--- src/rtl/pet2001screen_uart_pkg.sv ---
// rtl/pet2001screen_uart_pkg.sv - shared constants, front-end states and screen-code translation
package pet2001screen_uart_pkg;

    localparam logic [7:0] ASCII_CR    = 8'h0D;
    localparam logic [7:0] ASCII_LF    = 8'h0A;
    localparam logic [7:0] GFX_SUB     = 8'h23;
    localparam int         SCREEN_ROWS = 25;

    typedef enum logic [1:0] {
        IDLE    = 2'd0,
        PUSH_CR = 2'd1,
        PUSH_LF = 2'd2,
        PUSH_CH = 2'd3
    } fe_state_t;

    // Reverse-field bit is dropped; graphics codes collapse to a single substitute.
    function automatic logic [7:0] screen_to_ascii(input logic [7:0] code);
        logic [7:0] c;
        c = {1'b0, code[6:0]};
        if (c < 8'h20)
            return c + 8'h40;
        else if (c < 8'h40)
            return c;
        else
            return GFX_SUB;
    endfunction

endpackage

--- src/rtl/pet2001screen_uart_if.sv ---
// rtl/pet2001screen_uart_if.sv - video RAM write snoop bus
interface pet2001screen_uart_if;
    logic       vid_we;
    logic [9:0] vid_addr;
    logic [7:0] vid_data;

    modport master (output vid_we, vid_addr, vid_data);
    modport slave  (input  vid_we, vid_addr, vid_data);
endinterface

--- src/rtl/uart_tx_core.sv ---
// rtl/uart_tx_core.sv - 8N1 transmitter: bit timer and shifter
module uart_tx_core #(
    parameter int CLK_DIVIDER = 5208
) (
    input  logic       clk,
    input  logic       reset,
    input  logic [7:0] data,
    input  logic       start,
    output logic       ready,
    output logic       busy,
    output logic       serial_out
);

    localparam int DW = (CLK_DIVIDER > 1) ? $clog2(CLK_DIVIDER) : 1;

    logic [DW-1:0] div_cnt;
    logic [3:0]    bit_cnt;
    logic [8:0]    shreg;
    logic          bit_end;
    logic          last;

    assign bit_end = (div_cnt == DW'(CLK_DIVIDER - 1));
    assign last    = busy && bit_end && (bit_cnt == 4'd9);
    // Accepting a byte in the final stop-bit cycle makes frames abut with no idle gap.
    assign ready   = !busy || last;

    // Frame sequencer: start bit on load, then data LSB first, then stop bit.
    always_ff @(posedge clk or posedge reset) begin
        if (reset) begin
            busy       <= 1'b0;
            serial_out <= 1'b1;
            div_cnt    <= '0;
            bit_cnt    <= '0;
            shreg      <= 9'h1FF;
        end else if (start && ready) begin
            shreg      <= {1'b1, data};
            serial_out <= 1'b0;
            busy       <= 1'b1;
            div_cnt    <= '0;
            bit_cnt    <= '0;
        end else if (busy) begin
            if (bit_end) begin
                div_cnt <= '0;
                if (bit_cnt == 4'd9) begin
                    busy       <= 1'b0;
                    serial_out <= 1'b1;
                end else begin
                    bit_cnt    <= bit_cnt + 4'd1;
                    serial_out <= shreg[0];
                    shreg      <= {1'b1, shreg[8:1]};
                end
            end else begin
                div_cnt <= div_cnt + 1'b1;
            end
        end
    end

endmodule

--- src/rtl/pet2001screen_uart.sv ---
// rtl/pet2001screen_uart.sv - screen-write snooper to serial ASCII transcript (option: PETTX_FLOW_CTRL_EN)
module pet2001screen_uart
    import pet2001screen_uart_pkg::*;
#(
    parameter int CLK_DIVIDER = 5208,
    parameter int FIFO_DEPTH  = 16,
    parameter int COLS        = 40
) (
    input  logic                   clk,
    input  logic                   reset,
    pet2001screen_uart_if.slave    vid,
    input  logic                   enable,
    input  logic                   ovf_clr,
`ifdef PETTX_FLOW_CTRL_EN
    input  logic                   cts_n,
`endif
    output logic                   serial_out,
    output logic                   tx_busy,
    output logic                   fifo_empty,
    output logic                   overflow
);

    localparam int               AW        = $clog2(FIFO_DEPTH);
    localparam logic [10:0]      NUM_CELLS = 11'(COLS * SCREEN_ROWS);
    localparam logic [AW:0]      DEPTH_V   = (AW + 1)'(FIFO_DEPTH);

    fe_state_t    state, state_n;
    logic [4:0]   last_row;
    logic [7:0]   char_q;
    logic [4:0]   row;
    logic         new_row;
    logic [AW:0]  need;
    logic [AW:0]  free_cnt;
    logic         snoop, accept, drop;
    logic         push;
    logic [7:0]   push_data;
    logic         pop;
    logic         tx_ready;
    logic         tx_allow;

    logic [7:0]   mem [FIFO_DEPTH];
    logic [AW-1:0] wr_ptr, rd_ptr;
    logic [AW:0]  count;

    assign row      = 5'(vid.vid_addr / 10'(COLS));
    assign new_row  = (row != last_row);
    assign need     = new_row ? (AW + 1)'(3) : (AW + 1)'(1);
    assign free_cnt = DEPTH_V - count;
    // Off-screen writes (e.g. beyond the 25th row) are not characters and never count as drops.
    assign snoop    = vid.vid_we && enable && ({1'b0, vid.vid_addr} < NUM_CELLS);
    // Room for the whole CR/LF/char group is reserved up front so pushes can never hit a full FIFO.
    assign accept   = snoop && (state == IDLE) && (free_cnt >= need);
    assign drop     = snoop && !accept;

`ifdef PETTX_FLOW_CTRL_EN
    assign tx_allow = !cts_n;
`else
    assign tx_allow = 1'b1;
`endif

    assign fifo_empty = (count == '0);
    assign pop        = tx_ready && !fifo_empty && tx_allow;

    // Front-end next state: each push state emits exactly one byte.
    always_comb begin
        state_n   = state;
        push      = 1'b0;
        push_data = 8'h00;
        case (state)
            IDLE: begin
                if (accept)
                    state_n = new_row ? PUSH_CR : PUSH_CH;
            end
            PUSH_CR: begin
                push      = 1'b1;
                push_data = ASCII_CR;
                state_n   = PUSH_LF;
            end
            PUSH_LF: begin
                push      = 1'b1;
                push_data = ASCII_LF;
                state_n   = PUSH_CH;
            end
            PUSH_CH: begin
                push      = 1'b1;
                push_data = char_q;
                state_n   = IDLE;
            end
            default: state_n = IDLE;
        endcase
    end

    // Front-end state, latched character and row tracking.
    always_ff @(posedge clk or posedge reset) begin
        if (reset) begin
            state    <= IDLE;
            char_q   <= 8'h00;
            last_row <= 5'h1F;
        end else begin
            state <= state_n;
            if (accept) begin
                char_q   <= screen_to_ascii(vid.vid_data);
                last_row <= row;
            end
        end
    end

    // FIFO pointers and occupancy; simultaneous push and pop leave the count unchanged.
    always_ff @(posedge clk or posedge reset) begin
        if (reset) begin
            wr_ptr <= '0;
            rd_ptr <= '0;
            count  <= '0;
        end else begin
            if (push)
                wr_ptr <= wr_ptr + 1'b1;
            if (pop)
                rd_ptr <= rd_ptr + 1'b1;
            case ({push, pop})
                2'b10:   count <= count + 1'b1;
                2'b01:   count <= count - 1'b1;
                default: count <= count;
            endcase
        end
    end

    // FIFO storage; contents need no reset because the pointers define validity.
    always_ff @(posedge clk) begin
        if (push)
            mem[wr_ptr] <= push_data;
    end

    // Sticky overflow; a drop in the same cycle as a clear keeps the flag set.
    always_ff @(posedge clk or posedge reset) begin
        if (reset)
            overflow <= 1'b0;
        else if (drop)
            overflow <= 1'b1;
        else if (ovf_clr)
            overflow <= 1'b0;
    end

    uart_tx_core #(
        .CLK_DIVIDER (CLK_DIVIDER)
    ) u_tx (
        .clk        (clk),
        .reset      (reset),
        .data       (mem[rd_ptr]),
        .start      (pop),
        .ready      (tx_ready),
        .busy       (tx_busy),
        .serial_out (serial_out)
    );

endmodule

--- src/flat_wrapper.sv ---
// flat-port wrapper written by rule: the top's interface ports become plain ports
module pet2001screen_uart_flat import pet2001screen_uart_pkg::*;
#(
    parameter int CLK_DIVIDER = 5208,
    parameter int FIFO_DEPTH  = 16,
    parameter int COLS        = 40
)
  (clk, reset, enable, ovf_clr, serial_out, tx_busy, fifo_empty, overflow, vid_vid_we, vid_vid_addr, vid_vid_data);
  pet2001screen_uart_if vid_i ();
  input  logic clk;
  input  logic reset;
  input  logic enable;
  input  logic ovf_clr;
  output logic serial_out;
  output logic tx_busy;
  output logic fifo_empty;
  output logic overflow;
  input wire logic [$bits(vid_i.vid_we)-1:0] vid_vid_we;
  input wire logic [$bits(vid_i.vid_addr)-1:0] vid_vid_addr;
  input wire logic [$bits(vid_i.vid_data)-1:0] vid_vid_data;
  assign vid_i.vid_we = vid_vid_we;
  assign vid_i.vid_addr = vid_vid_addr;
  assign vid_i.vid_data = vid_vid_data;
  pet2001screen_uart #(.CLK_DIVIDER(CLK_DIVIDER), .FIFO_DEPTH(FIFO_DEPTH), .COLS(COLS)) u_core (.clk(clk), .reset(reset), .vid(vid_i), .enable(enable), .ovf_clr(ovf_clr), .serial_out(serial_out), .tx_busy(tx_busy), .fifo_empty(fifo_empty), .overflow(overflow));
endmodule
--- config.mk ---
export PLATFORM = ihp-sg13g2
export DESIGN_NAME = pet2001screen_uart_flat
export DESIGN_NICKNAME = d
export VERILOG_FILES = /design/src/rtl/pet2001screen_uart_pkg.sv /design/src/rtl/pet2001screen_uart_if.sv /design/src/rtl/uart_tx_core.sv /design/src/rtl/pet2001screen_uart.sv /design/src/flat_wrapper.sv
export SDC_FILE = /design/constraint.sdc
export NUM_CORES = 1
export LEC_CHECK = 0
export ABC_CLOCK_PERIOD_IN_PS = 5600
export BUFFER_PORTS_ARGS = -buffer_cell sg13g2_buf_2
export CAP_MARGIN = 20
export CORE_ASPECT_RATIO = 1.5
export CORE_MARGIN = 22
export CORE_UTILIZATION = 50
export DETAILED_ROUTE_END_ITERATION = 10
export PLACE_DENSITY = 0.76
export SLEW_MARGIN = 5
export SYNTH_ARGS = -nofsm -noshare
export SYNTH_HDL_FRONTEND = slang
export SYNTH_HIERARCHICAL = 1
export SYNTH_SLANG_ARGS = --single-unit
--- constraint.sdc ---
create_clock -name clk -period 5.6 [get_ports clk]
set_input_delay 0.28 -clock clk [delete_from_list [all_inputs] [get_ports clk]]
set_output_delay 0.28 -clock clk [all_outputs]
set_load 0.02 [all_outputs]
After elaboration in Yosys (flattened, before gate mapping). Memory sizes are Yosys's and may differ from the RTL's. Index checks and enable logic that the tools add are counted.

Bits in registers: 57. Latch bits: 0. RAM bits: 128. Bits in read-only memories: 0. Input port bits: 23. Output and inout port bits: 4. Logic and storage cells: 90. Memories kept: 1.

Memory list: u_core.mem (words 16, width 8, read ports 1, clocked after memory_dff 0, write ports 1, RTL line pet2001screen_uart.sv:41) `logic [7:0] mem [FIFO_DEPTH];`.

Add/subtract/negate cells: 8. $mul: 0. Div/mod/pow operators: 1. $lt $le $gt $ge: 4. Equality and inequality tests: 10. Shift operators: 0. Mux-type cells: 32. Bitwise logic cells: 0. Reduce and logical (&&, ||, !) cells: 22.

Operators by type and width (number): 13-bit 2-to-1 mux (3); 9-bit 2-to-1 mux (4); 8-bit case mux with 3 select lines (1); 4-bit 2-to-1 mux (4); 13-bit by 1-bit adder with 13-bit output, second input constant (1); 13-bit equality test, second input constant (1); 1-bit 2-to-1 mux (13); 4-bit by 1-bit adder with 4-bit output, second input constant (3); 10-bit by 6-bit divider with 10-bit output, second input constant (1); 10-bit less-than comparator, second input constant (1); 5-bit case mux with 2 select lines (1); 1-bit logical AND (9); 7-bit by 7-bit adder with 8-bit output, second input constant (1); 8-bit 2-to-1 mux (1); 2-bit case mux with 4 select lines (1); 2-bit nonzero test (4); 7-bit by 6-bit less-than comparator with 1-bit output, second input constant (1); 7-bit less-than comparator, second input constant (1); 7-bit 2-to-1 mux (1); 2-bit equality test, second input constant (3); 2-bit 2-to-1 mux (3); 5-bit by 1-bit adder with 5-bit output, second input constant (1); 5-bit >= comparator (1); 5-bit zero test (1); 13 further kinds (16).

Depth between registers and ports, before layout. Gate-level depths: netlist of the first run.

Depth after elaboration: 8. Depth in mapped cells: 13. Gate-level depth less buffers: 10.

By module. The synthesis of the first run kept the hierarchy.

Modules (own cells, without submodules): pet2001screen_uart (times used 1, cells an instance 557, area an instance 12865.6 sq um); uart_tx_core (times used 1, cells an instance 164, area an instance 2596.1 sq um).

Least setup slack after synthesis of the first run. No wires, ideal clock.

Path type: reg2reg. Start point: register u_core.u_tx.div_cnt[0]. End point: register u_core.u_tx.div_cnt[5]. Setup time: 0.121 ns. Arrival time: 1.867 ns. Required time: 5.479 ns. Path slack: 3.612 ns. Stages on the path, launching flop included: 14. Buffers on the path: 3. Cell sequence: dfrbpq_1 -> nand3_1 -> nor4_1 -> a21oi_2 -> nor2_1 -> nor2b_1 -> buf_1 -> buf_1 -> or2_1 -> buf_1 -> and2_1 -> nand2_1 -> xor2_1 -> nor2_1.

Cells in the longest elaborated chain, start to end: 7. Elaborated cells on any way between the ends: 11. Classes of those cells: 1 x add/sub; 1 x eq/ne; 3 x mux; 6 x reduce/logical.

Ends and longest elaborated chain: start: declaration (RTL line uart_tx_core.sv:16) `logic [DW-1:0] div_cnt;`; start signal: assignment (RTL line uart_tx_core.sv:53) `div_cnt <= div_cnt + 1'b1;`; 13-bit equality test * (RTL line uart_tx_core.sv:22) `assign bit_end = (div_cnt == DW'(CLK_DIVIDER - 1));`; 1-bit logical AND * (2 in a row) (RTL line uart_tx_core.sv:23) `assign last = busy && bit_end && (bit_cnt == 4'd9);`; 1-bit logical OR * (RTL line uart_tx_core.sv:25) `assign ready = !busy || last;`; net u_core.tx_ready (RTL line pet2001screen_uart.sv:38) `logic tx_ready;`; 1-bit logical AND * (RTL line pet2001screen_uart.sv:62) `assign pop = tx_ready && !fifo_empty && tx_allow;`; net u_core.pop (RTL line pet2001screen_uart.sv:37) `logic pop;`; 1-bit logical AND * (RTL line uart_tx_core.sv:35) `end else if (start && ready) begin`; 13-bit 2-to-1 mux / 2-bit nonzero test (equally long branches).

Mark *: on every way through the listed nets, which the timed path passes. The rest lies on a longest branch. The select of a mux whose other input is x is not followed. A chain may end at the register's enable or synchronous reset.

Final worst setup path of the first run.
Start point: register u_core.u_tx.div_cnt[0]. End point: register u_core.rd_ptr[3].

Cells in the longest elaborated chain, start to end: 5.

Ends and longest elaborated chain: 13-bit equality test (RTL line uart_tx_core.sv:22); 1-bit logical AND (2 in a row) (RTL line uart_tx_core.sv:23); 1-bit logical OR (RTL line uart_tx_core.sv:25); net u_core.tx_ready (RTL line pet2001screen_uart.sv:38); 1-bit logical AND (RTL line pet2001screen_uart.sv:62); end signal: assignment (RTL line pet2001screen_uart.sv:118) `rd_ptr <= rd_ptr + 1'b1;`; end: declaration (RTL line pet2001screen_uart.sv:42) `logic [AW-1:0] wr_ptr, rd_ptr;`.

The timed path passes the listed nets, and every way through them passes these cells.

==> summary.md, run 1 <==
| Metric | Value |
|---|---|
| Compound-Gate Fraction of Synth Area | under 10% |
| Worst reg-to-reg setup slack | between 3 and 4 ns |
| Seq/Total Area, Yosys | between 50% and 60% |
| Yosys reg bits | 167 |
| Initial DRC count | 350 |
| DP Cell Count | roughly 830 |
| Pin count of the biggest net entering global routing | 17 |
| Crit path launch | u_core/u_tx/div_cnt[0]$_DFFE_PP0P_ |
| Slew headroom | between 50% and 60% |
| R2R Path Start | u_core/u_tx/div_cnt[0]$_DFFE_PP0P_ |
| Tap Count | 0 |
| Tcrit/Tclk final | ~43% |
| Hold path cells | 3 |
| Final nets | a little over 900 |
| Antenna Nets Post-Route | 0 |
| Std cell rows | 56 |
| Worst-skew pair later-pin latency | between 0.3 and 0.4 ns |
| Detailed Routing Iterations Pass 1 | 4 |
| Final instance area | around 0.018 mm² |
| Violated checks | max-fanout violations |
| Setup violators final | 0 |
| Total global routing overflow | 0 |
| DR WL/cell | 28.1 µm |
| WS Path Type | flip-flop to flip-flop |
| IO buf count | 22 |
| Maximum VDD drop | ~4.3 mV |
| CTS tree | done |
| Share of cells above drive strength 1 | 8.76% |
| Status | finished, violations left |
| Worst Hold Launch | vid_vid_data[5] |
| Min Tclk post-route | 2.39 ns |
| Final Skew | 0.00911 ns |
| Cell Area, Synth | approximately 0.015 mm² |
| Leakage | around 900 nW |
| First-pass GRT wire length | roughly 39000 µm |
| Max-fanout violation count | 1 |
| Post-synthesis mux area share | a little under a quarter |
| RSZ-0062 raised after global routing | false |
| Clk buf depth | 3 |
| Critical path endpoint category | flip-flop |
| Simple-Gate Fraction of Synth Area | 10.8% |
| Setup TNS | 0 ns |
| I/O Pins | 27 |
| Util after Layout | approximately 59% |
| CP endpoint | u_core/rd_ptr[3]$_DFFE_PP0P_ |
| Worst Reg2Reg Path Length in Cells | 9 |
| Total Routing Usage GR | ~7% |
| Final number of max-transition violations | 0 |
| TritonCTS Buffers | 49 |
| H-tree depth | 5 |
| Inserted Diodes | 0 |
| Non-filler cells, final | 890 |
| Yosys cell types | 37 |
| # hold bufs at CTS | 0 |
| DPL Wire Length | between 15000 and 20000 µm |
| Die Area | approximately 0.049 mm² |
| Clock sinks | around 170 |
| Filler Cells Inserted | 1475 |
| Post-CTS Resized | 0 |
| Critical Path Fanout Max | 8 |
| Vias in the first global route | around 5800 |
| Reg-to-reg endpoint | u_core/rd_ptr[3]$_DFFE_PP0P_ |
| Die W | between 150 and 200 µm |
| Required @ worst endpoint | about 5.9 ns |
| Final Power | roughly 0.0043 W |
| Final Hold Viols | 0 |
| Crit path DAT | around 2.6 ns |
| Starting Density | 51.1% |
| CP startpoint kind | flip-flop |
| Total number of vias | about 5700 |
| Worst Hold Class | input pin to flip-flop |
| PwrDens | ~240 mW/mm² |
| XOR/XNOR share of the synthesized area | under 10% |
| Layout area overhead | 15.0% |
| Setup bufs post-CTS | 0 |
| Via/cell ratio | around 6.4 |
| Core ar. | between 0.03 and 0.04 mm² |
| Initial antenna violation count | 0 |
| Chip height | 259 µm |
| Max_cap viols | 0 |
| Slew @ Worst Pin | approximately 1.1 ns |
| Clk pin slew, worst setup/hold paths | 0.03 ns |
| F_max | between 400 and 500 MHz |
| Average size of a mapped cell | approximately 21 µm² |
| Routed WL | between 20000 and 30000 µm |
| Placed Area | 0.0162 mm² |
| Largest family of logic cells by synthesized area | multiplexers |
| Clock Root Buffer | buf_8 |
| Yosys warns | 5 |
| Cells after Synth | roughly 720 |
| # DRC | 0 |
| Final Wtd Congestion | between 0.4 and 0.5 |
Yosys cell counts (all sizes together):
master / count / area share (%)
mux4: 35 / 8.6
and4: 2 / 0.19
a21o: 7 / 0.58
a21oi: 18 / 1.1
nand2b: 17 / 1.0
nand2: 22 / 1.0
nor2: 38 / 1.8
dfrbpq: 167 / 53
and2: 18 / 1.1
o21ai: 37 / 2.2
nand3: 22 / 1.3
or4: 2 / 0.19
nor3: 21 / 1.3
xnor2: 15 / 1.4
buf: 66 / 3.6
tielo: 1 / 0.047
nand4: 5 / 0.35
tiehi: 1 / 0.047
a22oi: 16 / 1.1
xor2: 7 / 0.66
a221oi: 10 / 0.94
nor2b: 16 / 0.99
inv: 26 / 0.93
and3: 2 / 0.16
mux2: 128 / 15
or2: 11 / 0.65
nand3b: 1 / 0.082
nor4: 10 / 0.70
metal layers:
layer | GRT usage [%] | routed length, µm
Metal5 | 0 | 0
Metal4 | 0.0545 | 759
Metal3 | 9.02 | 9270
Metal2 | 20.1 | 15000
sequential cells by signal (all words and copies together), names as in the netlist, 5 cells and up:
| signal | flops |
|---|---|
| u_core/char_q | 7 |
| u_core/u_tx/shreg | 8 |
| u_core/u_tx/div_cnt | 13 |
| u_core/count | 5 |
| u_core/mem | 112 |
| u_core/last_row | 5 |
worst min path at each step:
stage	endpoint	slack [ns]
after CTS	u_core/char_q[6]$_DFFE_PP0P_	0.11
after floorplan	u_core/count[3]$_DFFE_PP0P_	0.27
after detailed placement	u_core/count[3]$_DFFE_PP0P_	0.29
after global routing	u_core/char_q[6]$_DFFE_PP0P_	0.11
final	u_core/char_q[6]$_DFFE_PP0P_	0.14
after global placement	u_core/count[3]$_DFFE_PP0P_	0.28
stage by stage:
stage                     setup WS, ns  hold slack [ns]
after CTS                         3.16            0.111
after global placement            3.22            0.283
final                             3.21            0.136
after detailed placement          3.19            0.287
after floorplan                   3.61            0.271
after global routing              2.96            0.112
kinds of logic after synthesis:
family	Yosys count
flops	167
other cells	2
buf+inv	92
compound gates	88
xor+xnor	22
mux	163
simple gates	187
worst max-delay path, stage by stage, from the launching register on:
cell and delay, ns:
dfrbpq_1 0.23, nand3_1 0.24, nor4_1 0.31, a21oi_2 0.20, nor2_1 0.23, nor2b_1 0.29
buf_1 0.26, buf_1 0.21, nand4_1 0.17, xnor2_1 0.12
final cells by class:
type                    instances  area, µm²  share of cell area (%)
multi-input cells             460       6560                    36.9
clock buffers                  49       1500                    8.46
inverters                      26        143                   0.806
tie cells                     113        820                    4.61
flip-flops and latches        167       8180                    46.0
repair buffers                 68        533                    3.00
clock inverters                 7       38.1                   0.214
cells in the final DEF (no fill, tap or decap), drive strengths merged:
master	Yosys	final
tielo	1	1
nand2b	17	17
a22oi	16	16
and4	2	2
tiehi	1	112
nor2	38	38
nor4	10	10
nand4	5	5
xnor2	15	15
nand3b	1	1
nand3	22	22
inv	26	33
and2	18	18
mux4	35	35
or2	11	11
mux2	128	128
nand2	22	22
o21ai	37	37
nor2b	16	16
and3	2	2
a21oi	18	18
or4	2	2
a21o	7	7
a221oi	10	10
xor2	7	7
nor3	21	21
buf	66	117
dfrbpq	167	167
report_power, final:
group / switching (W) / internal [W] / total (W)
combinational: 0.000340 / 0.000433 / 0.000773
clock: 0.000383 / 0.000850 / 0.00123
sequential: 0.000162 / 0.00218 / 0.00234
No activity file was read; power rests on OpenSTA's default activity.
==> run 2, diff against run 1 <==
- ABC_CLOCK_PERIOD_IN_PS: 5600 -> 2500
- clock period: 5.6 -> 2.5 ns (I/O delays scaled with it)
==> summary.md, run 2 (synthesis results as in run 1) <==
| Metric | Value |
|---|---|
| Chip height | 259 µm (unchanged) |
| IO buf count | 22 (unchanged) |
| Clock sinks | 167 (unchanged) |
| Final Wtd Congestion | 0.500 (about the same) |
| Crit path DAT | 2.34 ns (was 2.64 ns) |
| Required @ worst endpoint | 2.74 ns (was 5.85 ns) |
| Setup TNS | 0 ns (unchanged) |
| CTS tree | done (unchanged) |
| Maximum VDD drop | 10.2 mV (was 4.27 mV) |
| I/O Pins | 27 (unchanged) |
| Core ar. | 0.0303 mm² (unchanged) |
| Pin count of the biggest net entering global routing | 17 (unchanged) |
| Largest reg by FF count | u_core/mem (unchanged) |
| FF/Latch Area | 0.00818 mm² (unchanged) |
| Detailed Routing Iterations Pass 1 | 4 (unchanged) |
| TritonCTS Buffers | 49 (unchanged) |
| Total global routing overflow | 0 (unchanged) |
| Crit path launch | u_core/u_tx/div_cnt[0]$_DFFE_PP0P_ (unchanged) |
| Via/cell ratio | 6.37 (was 6.41) |
| H-tree depth | 5 (unchanged) |
| Tcrit/Tclk final | 83.9% (was 42.7%) |
| Inserted Diodes | 0 (unchanged) |
| Crit-path cells | nand3_1 > nor4_1 > a21oi_2 > nor2_1 > nor2b_1 > buf_1 > buf_1 > and2_1 > a21oi_1 > xnor2_1 (was nand3_1 > nor4_1 > a21oi_2 > nor2_1 > nor2b_1 > buf_1 > buf_1 > nand4_1 > xnor2_1) |
| First-pass GRT wire length | 39800 µm (was 39500 µm) |
| Slew headroom | 79.0% (was 55.5%) |
| WL Metal2 | 14300 µm (was 15000 µm) |
| Most frequent cells in the layout | 167 x dfrbpq_1, 128 x mux2_1, 112 x tiehi (unchanged) |
| Final Power | 0.00976 W (was 0.00435 W) |
| Final Skew | 0.00846 ns (was 0.00911 ns) |
| RSZ-0062 raised after global routing | false (unchanged) |
| Final Hold Viols | 0 (unchanged) |
| Die W | 188 µm (unchanged) |
| CP startpoint kind | flip-flop (unchanged) |
| Total Routing Usage GR | 7.05% (was 6.97%) |
| Std cell rows | 56 (unchanged) |
| Util after Layout | 59.4% (was 58.7%) |
| Metal4 routed WL | 1400 µm (was 759 µm) |
| Clock Root Buffer | buf_8 (unchanged) |
| Clk pin slew, worst setup/hold paths | 0.03 ns (about the same) |
| WS Path Type | flip-flop to flip-flop (unchanged) |
| Tap Count | 0 (unchanged) |
| Slew @ Worst Pin | 0.527 ns (was 1.12 ns) |
| Status | finished, violations left (unchanged) |
| PwrDens | 543 mW/mm² (was 245 mW/mm²) |
| Violated checks | max-fanout violations (unchanged) |
| Most common cell on crit path | buf_1 (unchanged) |
| Final nets | 924 (was 908) |
| WL Metal3 | 9440 µm (was 9270 µm) |
| F_max | 477 MHz (was 418 MHz) |
| Leakage | 900 nW (was 903 nW) |
| Initial antenna violation count | 0 (unchanged) |
| Routed WL | 25100 µm (was 25000 µm) |
| Max reg flops | 112 (unchanged) |
| # hold bufs at CTS | 5 (was 0) |
| DR top layer | Metal4 (unchanged) |
| Area of the multi-input gates | 0.00656 mm² (unchanged) |
| Initial DRC count | 331 (was 350) |
| CP max stage delay | 0.28 ns (was 0.31 ns) |
| DPL Wire Length | 18700 µm (was 18100 µm) |
| Filler Cells Inserted | 1449 (was 1475) |
| Commonest non-fill, non-tap cell in the layout | dfrbpq_1 (unchanged) |
| Max-fanout violation count | 1 (unchanged) |
| Post-CTS Resized | 0 (unchanged) |
| Setup bufs post-CTS | 0 (unchanged) |
| Worst Hold Class | input pin to asynchronous set/reset pin (was input pin to flip-flop) |
| Top Registers | u_core/mem (112), u_core/u_tx/div_cnt (13), u_core/u_tx/shreg (8) (unchanged) |
| # DRC | 0 (unchanged) |
| Final number of max-transition violations | 0 (unchanged) |
| Setup violators final | 0 (unchanged) |
| Critical path endpoint category | flip-flop (unchanged) |
| DR WL/cell | 27.7 µm (was 28.1 µm) |
| Share of cells above drive strength 1 | 8.83% (was 8.76%) |
| Layout area overhead | 16.2% (was 15.0%) |
| R2R Path Start | u_core/u_tx/div_cnt[0]$_DFFE_PP0P_ (unchanged) |
| Max_cap viols | 0 (unchanged) |
| Min Tclk post-route | 2.10 ns (was 2.39 ns) |
| Critical Path Fanout Max | 8 (unchanged) |
| Vias in the first global route | 5834 (was 5752) |
| Antenna Nets Post-Route | 0 (unchanged) |
| Worst-skew pair later-pin latency | 0.37 ns (about the same) |
| Die Area | 0.0487 mm² (unchanged) |
| Total number of vias | 5767 (was 5706) |
| Fin Hold WS | 0.0977 ns (was 0.136 ns) |
| CP max-delay cell | nor4_1 (unchanged) |
| Clk buf depth | 3 (unchanged) |
| Starting Density | 51.1% (unchanged) |
## run 2: cell types whose count changed in the layout (fill, tap and decap cells not counted), sizes merged
| cell | change |
|---|---|
| buf | +8 |
| dlygate4sd3 | +8 |
## run 2: worst max-delay path: cells and delay by family, from the launching register on
kind	cells	cell delay, ns
AND/OR/NAND/NOR	5	0.96
buffers and inverters	2	0.40
AO/OA/AOI/OAI	2	0.29
flip-flops	1	0.22
XOR/XNOR	1	0.10
## run 2: layout make-up
cell class,instances,share of cell area [%]
Clock inverter,7,0.212
Multi-Input combinational cell,460,36.5
Sequential cell,167,45.5
Tie cell,113,4.56
Clock buffer,49,8.37
Timing Repair Buffer,84,4.04
Inverter,26,0.798
## run 2: report_power, final
group          internal (W)  total (W)  switching, W
sequential          0.00488    0.00525      0.000369
combinational      0.000971    0.00174      0.000766
clock               0.00190    0.00277      0.000870
total               0.00776    0.00976       0.00201
## run 2: layer usage
layer | vias up | global-route usage (%)
Metal1 | 2994 | -
Metal2 | 2618 | 20.1
Metal3 | 155 | 9.32
Metal4 | 0 | 0.0727
Metal5 | - | 0
## run 2: per-stage QoR
step	instances	instance area, µm²	setup slack, ns
after floorplan	832	16300	0.512
after global placement	842	16300	0.434
after detailed placement	842	16300	0.421
after CTS	903	17900	0.399
after global routing	906	18000	0.146
final	906	18000	0.403
## run 2: final timing paths
kind | end | cells past startpoint | slack [ns]
hold / removal | u_core/u_tx/shreg[3]$_DFFE_PP1P_ | 2 | 0.1
setup reg to reg | u_core/count[2]$_DFFE_PP0P_ | 10 | 0.40
setup / recovery | u_core/count[2]$_DFFE_PP0P_ | 10 | 0.40
hold reg to reg | u_core/count[3]$_DFFE_PP0P_ | 1 | 0.29
min in group clk | u_core/state[0]$_DFFE_PP0P_ | 4 | 0.13
max in group asynchronous | u_core/u_tx/div_cnt[8]$_DFFE_PP0P_ | 4 | 1.89
==> run 3, diff against run 2 <==
- ABC_AREA: not set -> 1
- ABC_CLOCK_PERIOD_IN_PS: 2500 -> 2000
- clock period: 2.5 -> 2 ns (I/O delays scaled with it)
==> summary.md, run 3 <==
| Metric | Value |
|---|---|
| Final instance area | 0.0181 mm² (was 0.0180 mm²) |
| Area leader, netlist | dfrbpq_1 (unchanged) |
| Critical path endpoint category | flip-flop (unchanged) |
| Routed WL | 28200 µm (was 25100 µm) |
| Die Area | 0.0481 mm² (was 0.0487 mm²) |
| Clk buf depth | 3 (unchanged) |
| Clk pin slew, worst setup/hold paths | 0.03 ns (about the same) |
| Pin count of the biggest net entering global routing | 17 (unchanged) |
| Layout area overhead | 19.2% (was 16.2%) |
| Share of cells above drive strength 1 | 11.8% (was 8.83%) |
| # DRC | 0 (unchanged) |
| Maximum VDD drop | 9.32 mV (was 10.2 mV) |
| Violated checks | max-fanout violations (unchanged) |
| Cells after Synth | 990 (was 721) |
| Core ar. | 0.0301 mm² (was 0.0303 mm²) |
| Initial DRC count | 449 (was 331) |
| Detailed Routing Iterations Pass 1 | 5 (was 4) |
| Max_cap viols | 0 (unchanged) |
| Worst-skew pair later-pin latency | 0.38 ns (was 0.37 ns) |
| Most frequent cells in the layout | 211 x nand2_1, 167 x dfrbpq_1, 148 x o21ai_1 (was 167 x dfrbpq_1, 128 x mux2_1, 112 x tiehi) |
| Synth top area share | 53.7% (was 52.9%) |
| Leakage | 852 nW (was 900 nW) |
| Status | finished, violations left (unchanged) |
| First-pass GRT wire length | 44600 µm (was 39800 µm) |
| Final nets | 1238 (was 924) |
| Final number of max-transition violations | 0 (unchanged) |
| Min Tclk post-route | 1.75 ns (was 2.10 ns) |
| Setup TNS | 0 ns (unchanged) |
| Setup violators final | 0 (unchanged) |
| Tap Count | 0 (unchanged) |
| PwrDens | 698 mW/mm² (was 543 mW/mm²) |
| Vias in the first global route | 6906 (was 5834) |
| Tcrit/Tclk final | 87.3% (was 83.9%) |
| IO buf count | 22 (unchanged) |
| CP startpoint kind | flip-flop (unchanged) |
| Initial antenna violation count | 0 (unchanged) |
| Final Skew | 0.0308 ns (was 0.00846 ns) |
| Required @ worst endpoint | 2.23 ns (was 2.74 ns) |
| Leading cell types by count after synthesis | 211 x nand2_1, 167 x dfrbpq_1, 148 x o21ai_1 (was 167 x dfrbpq_1, 128 x mux2_1, 52 x buf_1) |
| Slew @ Worst Pin | 0.440 ns (was 0.527 ns) |
| Top Registers | u_core/mem (112), u_core/u_tx/div_cnt (13), u_core/u_tx/shreg (8) (unchanged) |
| Antenna Nets Post-Route | 0 (unchanged) |
| Average size of a mapped cell | 15.4 µm² (was 21.4 µm²) |
| Std cell rows | 56 (unchanged) |
| Clock sinks | 167 (unchanged) |
| Post-synth top flop | dfrbpq_1 (unchanged) |
| Via/cell ratio | 5.97 (was 6.37) |
| Final Hold Viols | 0 (unchanged) |
| Most frequent cell after synthesis | nand2_1 (was dfrbpq_1) |
| Leading post-synthesis cells by cell area | dfrbpq_1 54%, nand2_1 10%, o21ai_1 8.8% (was dfrbpq_1 53%, mux2_1 15%, mux4_1 8.6%) |
| Slew headroom | 82.4% (was 79.0%) |
| Die W | 186 µm (was 188 µm) |
| Max-fanout violation count | 1 (unchanged) |
| DR WL/cell | 23.1 µm (was 27.7 µm) |
| Largest reg by FF count | u_core/mem (unchanged) |
| Chip height | 258 µm (was 259 µm) |
| Placed Area | 0.0164 mm² (was 0.0163 mm²) |
| Crit path DAT | 1.98 ns (was 2.34 ns) |
| Seq/Total Area, Yosys | 53.7% (was 52.9%) |
| Critical Path Fanout Max | 3 (was 8) |
| RSZ-0062 raised after global routing | false (unchanged) |
| Inserted Diodes | 0 (unchanged) |
| Yosys cell types | 31 (was 37) |
| F_max | 573 MHz (was 477 MHz) |
| Cell Area, Synth | 0.0152 mm² (was 0.0155 mm²) |
| Yosys warns | 5 (unchanged) |
| Total global routing overflow | 0 (unchanged) |
| Max reg flops | 112 (unchanged) |
| DPL Wire Length | 21200 µm (was 18700 µm) |
| Filler Cells Inserted | 1571 (was 1449) |
| TritonCTS Buffers | 49 (unchanged) |
| Starting Density | 50.6% (was 51.1%) |
| Total number of vias | 7289 (was 5767) |
| Final Wtd Congestion | 0.489 (was 0.500) |
| Final Power | 0.0127 W (was 0.00976 W) |
| Yosys reg bits | 167 (unchanged) |
| I/O Pins | 27 (unchanged) |
| Clock Root Buffer | buf_8 (unchanged) |
| Total Routing Usage GR | 8.09% (was 7.05%) |
| WS Path Type | flip-flop to flip-flop (unchanged) |
| Commonest non-fill, non-tap cell in the layout | nand2_1 (was dfrbpq_1) |
| CTS tree | done (unchanged) |
| H-tree depth | 5 (unchanged) |
| Worst Hold Class | input pin to flip-flop (was input pin to asynchronous set/reset pin) |
-- run 3: changes by cell type after synthesis, moves of 16 or more --
cell,previous run,this run
inv_1,25,64
mux2_1,128,0
mux4_1,35,0
nand2_2,0,39
and2_1,18,2
nand2b_1,16,50
nand3_1,22,77
a21oi_1,17,41
nand2_1,22,211
o21ai_1,37,148
-- run 3: final cells by class --
class | count | area (µm²) | area share [%]
repair buffers | 117 | 996 | 5.49
clock buffers | 49 | 1500 | 8.29
clock inverters | 7 | 38.1 | 0.210
multi-input cells | 694 | 6170 | 34.0
flip-flops and latches | 167 | 8180 | 45.1
inverters | 73 | 435 | 2.40
tie cells | 113 | 820 | 4.52
-- run 3: critical path, stage by stage (launching register included) --
cell      delay [ns]
dfrbpq_1        0.21
nand3_1         0.14
nor2_2          0.10
nand2_2         0.09
a21oi_2         0.14
nor2b_2         0.15
inv_2           0.05
nor2_2          0.07
xnor2_1         0.12
and2_1          0.12
a21oi_1         0.06
nand2b_2        0.15
o21ai_1         0.11
xnor2_1         0.11
-- run 3: what timing repair did --
| item | in CTS | in global routing |
|---|---|---|
| endpoints found under the setup margin | 0 | 2 |
| setup buffers | 0 | 1 |
| endpoints found under the hold margin | 7 | 3 |
| hold buffers | 9 | 1 |
| resized for setup | 0 | 2 |
-- run 3: report_power, final --
part           internal [W]  total [W]  switching, W
clock               0.00238    0.00348       0.00110
sequential          0.00622    0.00669      0.000474
combinational      0.000922    0.00249       0.00157
-- run 3: metal layers --
metal	routed length, µm	track usage [%]	up-vias
Metal1	-	-	3758
Metal2	15900	22.9	3243
Metal3	10400	10.6	286
Metal4	1890	0.310	2
Metal5	11	0	-
-- run 3: path summary, 6_finish.rpt --
kind / start / cells after the start / slack, ns / end
worst max register to register: u_core/u_tx/div_cnt[2]$_DFFE_PP0P_ / 13 / 0.25 / u_core/count[3]$_DFFE_PP0P_
worst min-delay path: vid_vid_we / 5 / 0.13 / u_core/last_row[3]$_DFFE_PP1P_
worst max-delay path: u_core/u_tx/div_cnt[2]$_DFFE_PP0P_ / 13 / 0.25 / u_core/count[3]$_DFFE_PP0P_
min in group asynchronous: reset / 3 / 0.43 / u_core/u_tx/div_cnt[8]$_DFFE_PP0P_
max in group asynchronous: reset / 5 / 1.02 / u_core/last_row[0]$_DFFE_PP1P_
worst min register to register: u_core/mem[11][1]$_DFFE_PP_ / 2 / 0.29 / u_core/mem[11][1]$_DFFE_PP_
-- run 3: cells by family after synthesis --
group | count (synthesis) | synth area share [%]
buffers and inverters | 127 | 5.71
other | 2 | 0.0953
AND/OR/NAND/NOR | 466 | 25.8
flip-flops | 167 | 53.7
XOR/XNOR | 14 | 1.33
AO/OA/AOI/OAI | 214 | 13.3
-- run 3: through the flow --
step	utilization (%)	worst slack, ns	hold WS [ns]	instances
6_report	60.3	0.254	0.132	1220
5_1_grt	60.3	0.0201	0.137	1220
4_1_cts	60.2	0.171	0.0235	1218
3_5_place_dp	54.6	0.0326	0.251	1153
3_3_place_gp	54.6	0.102	0.242	1153
2_1_floorplan	-	0.282	0.181	1101
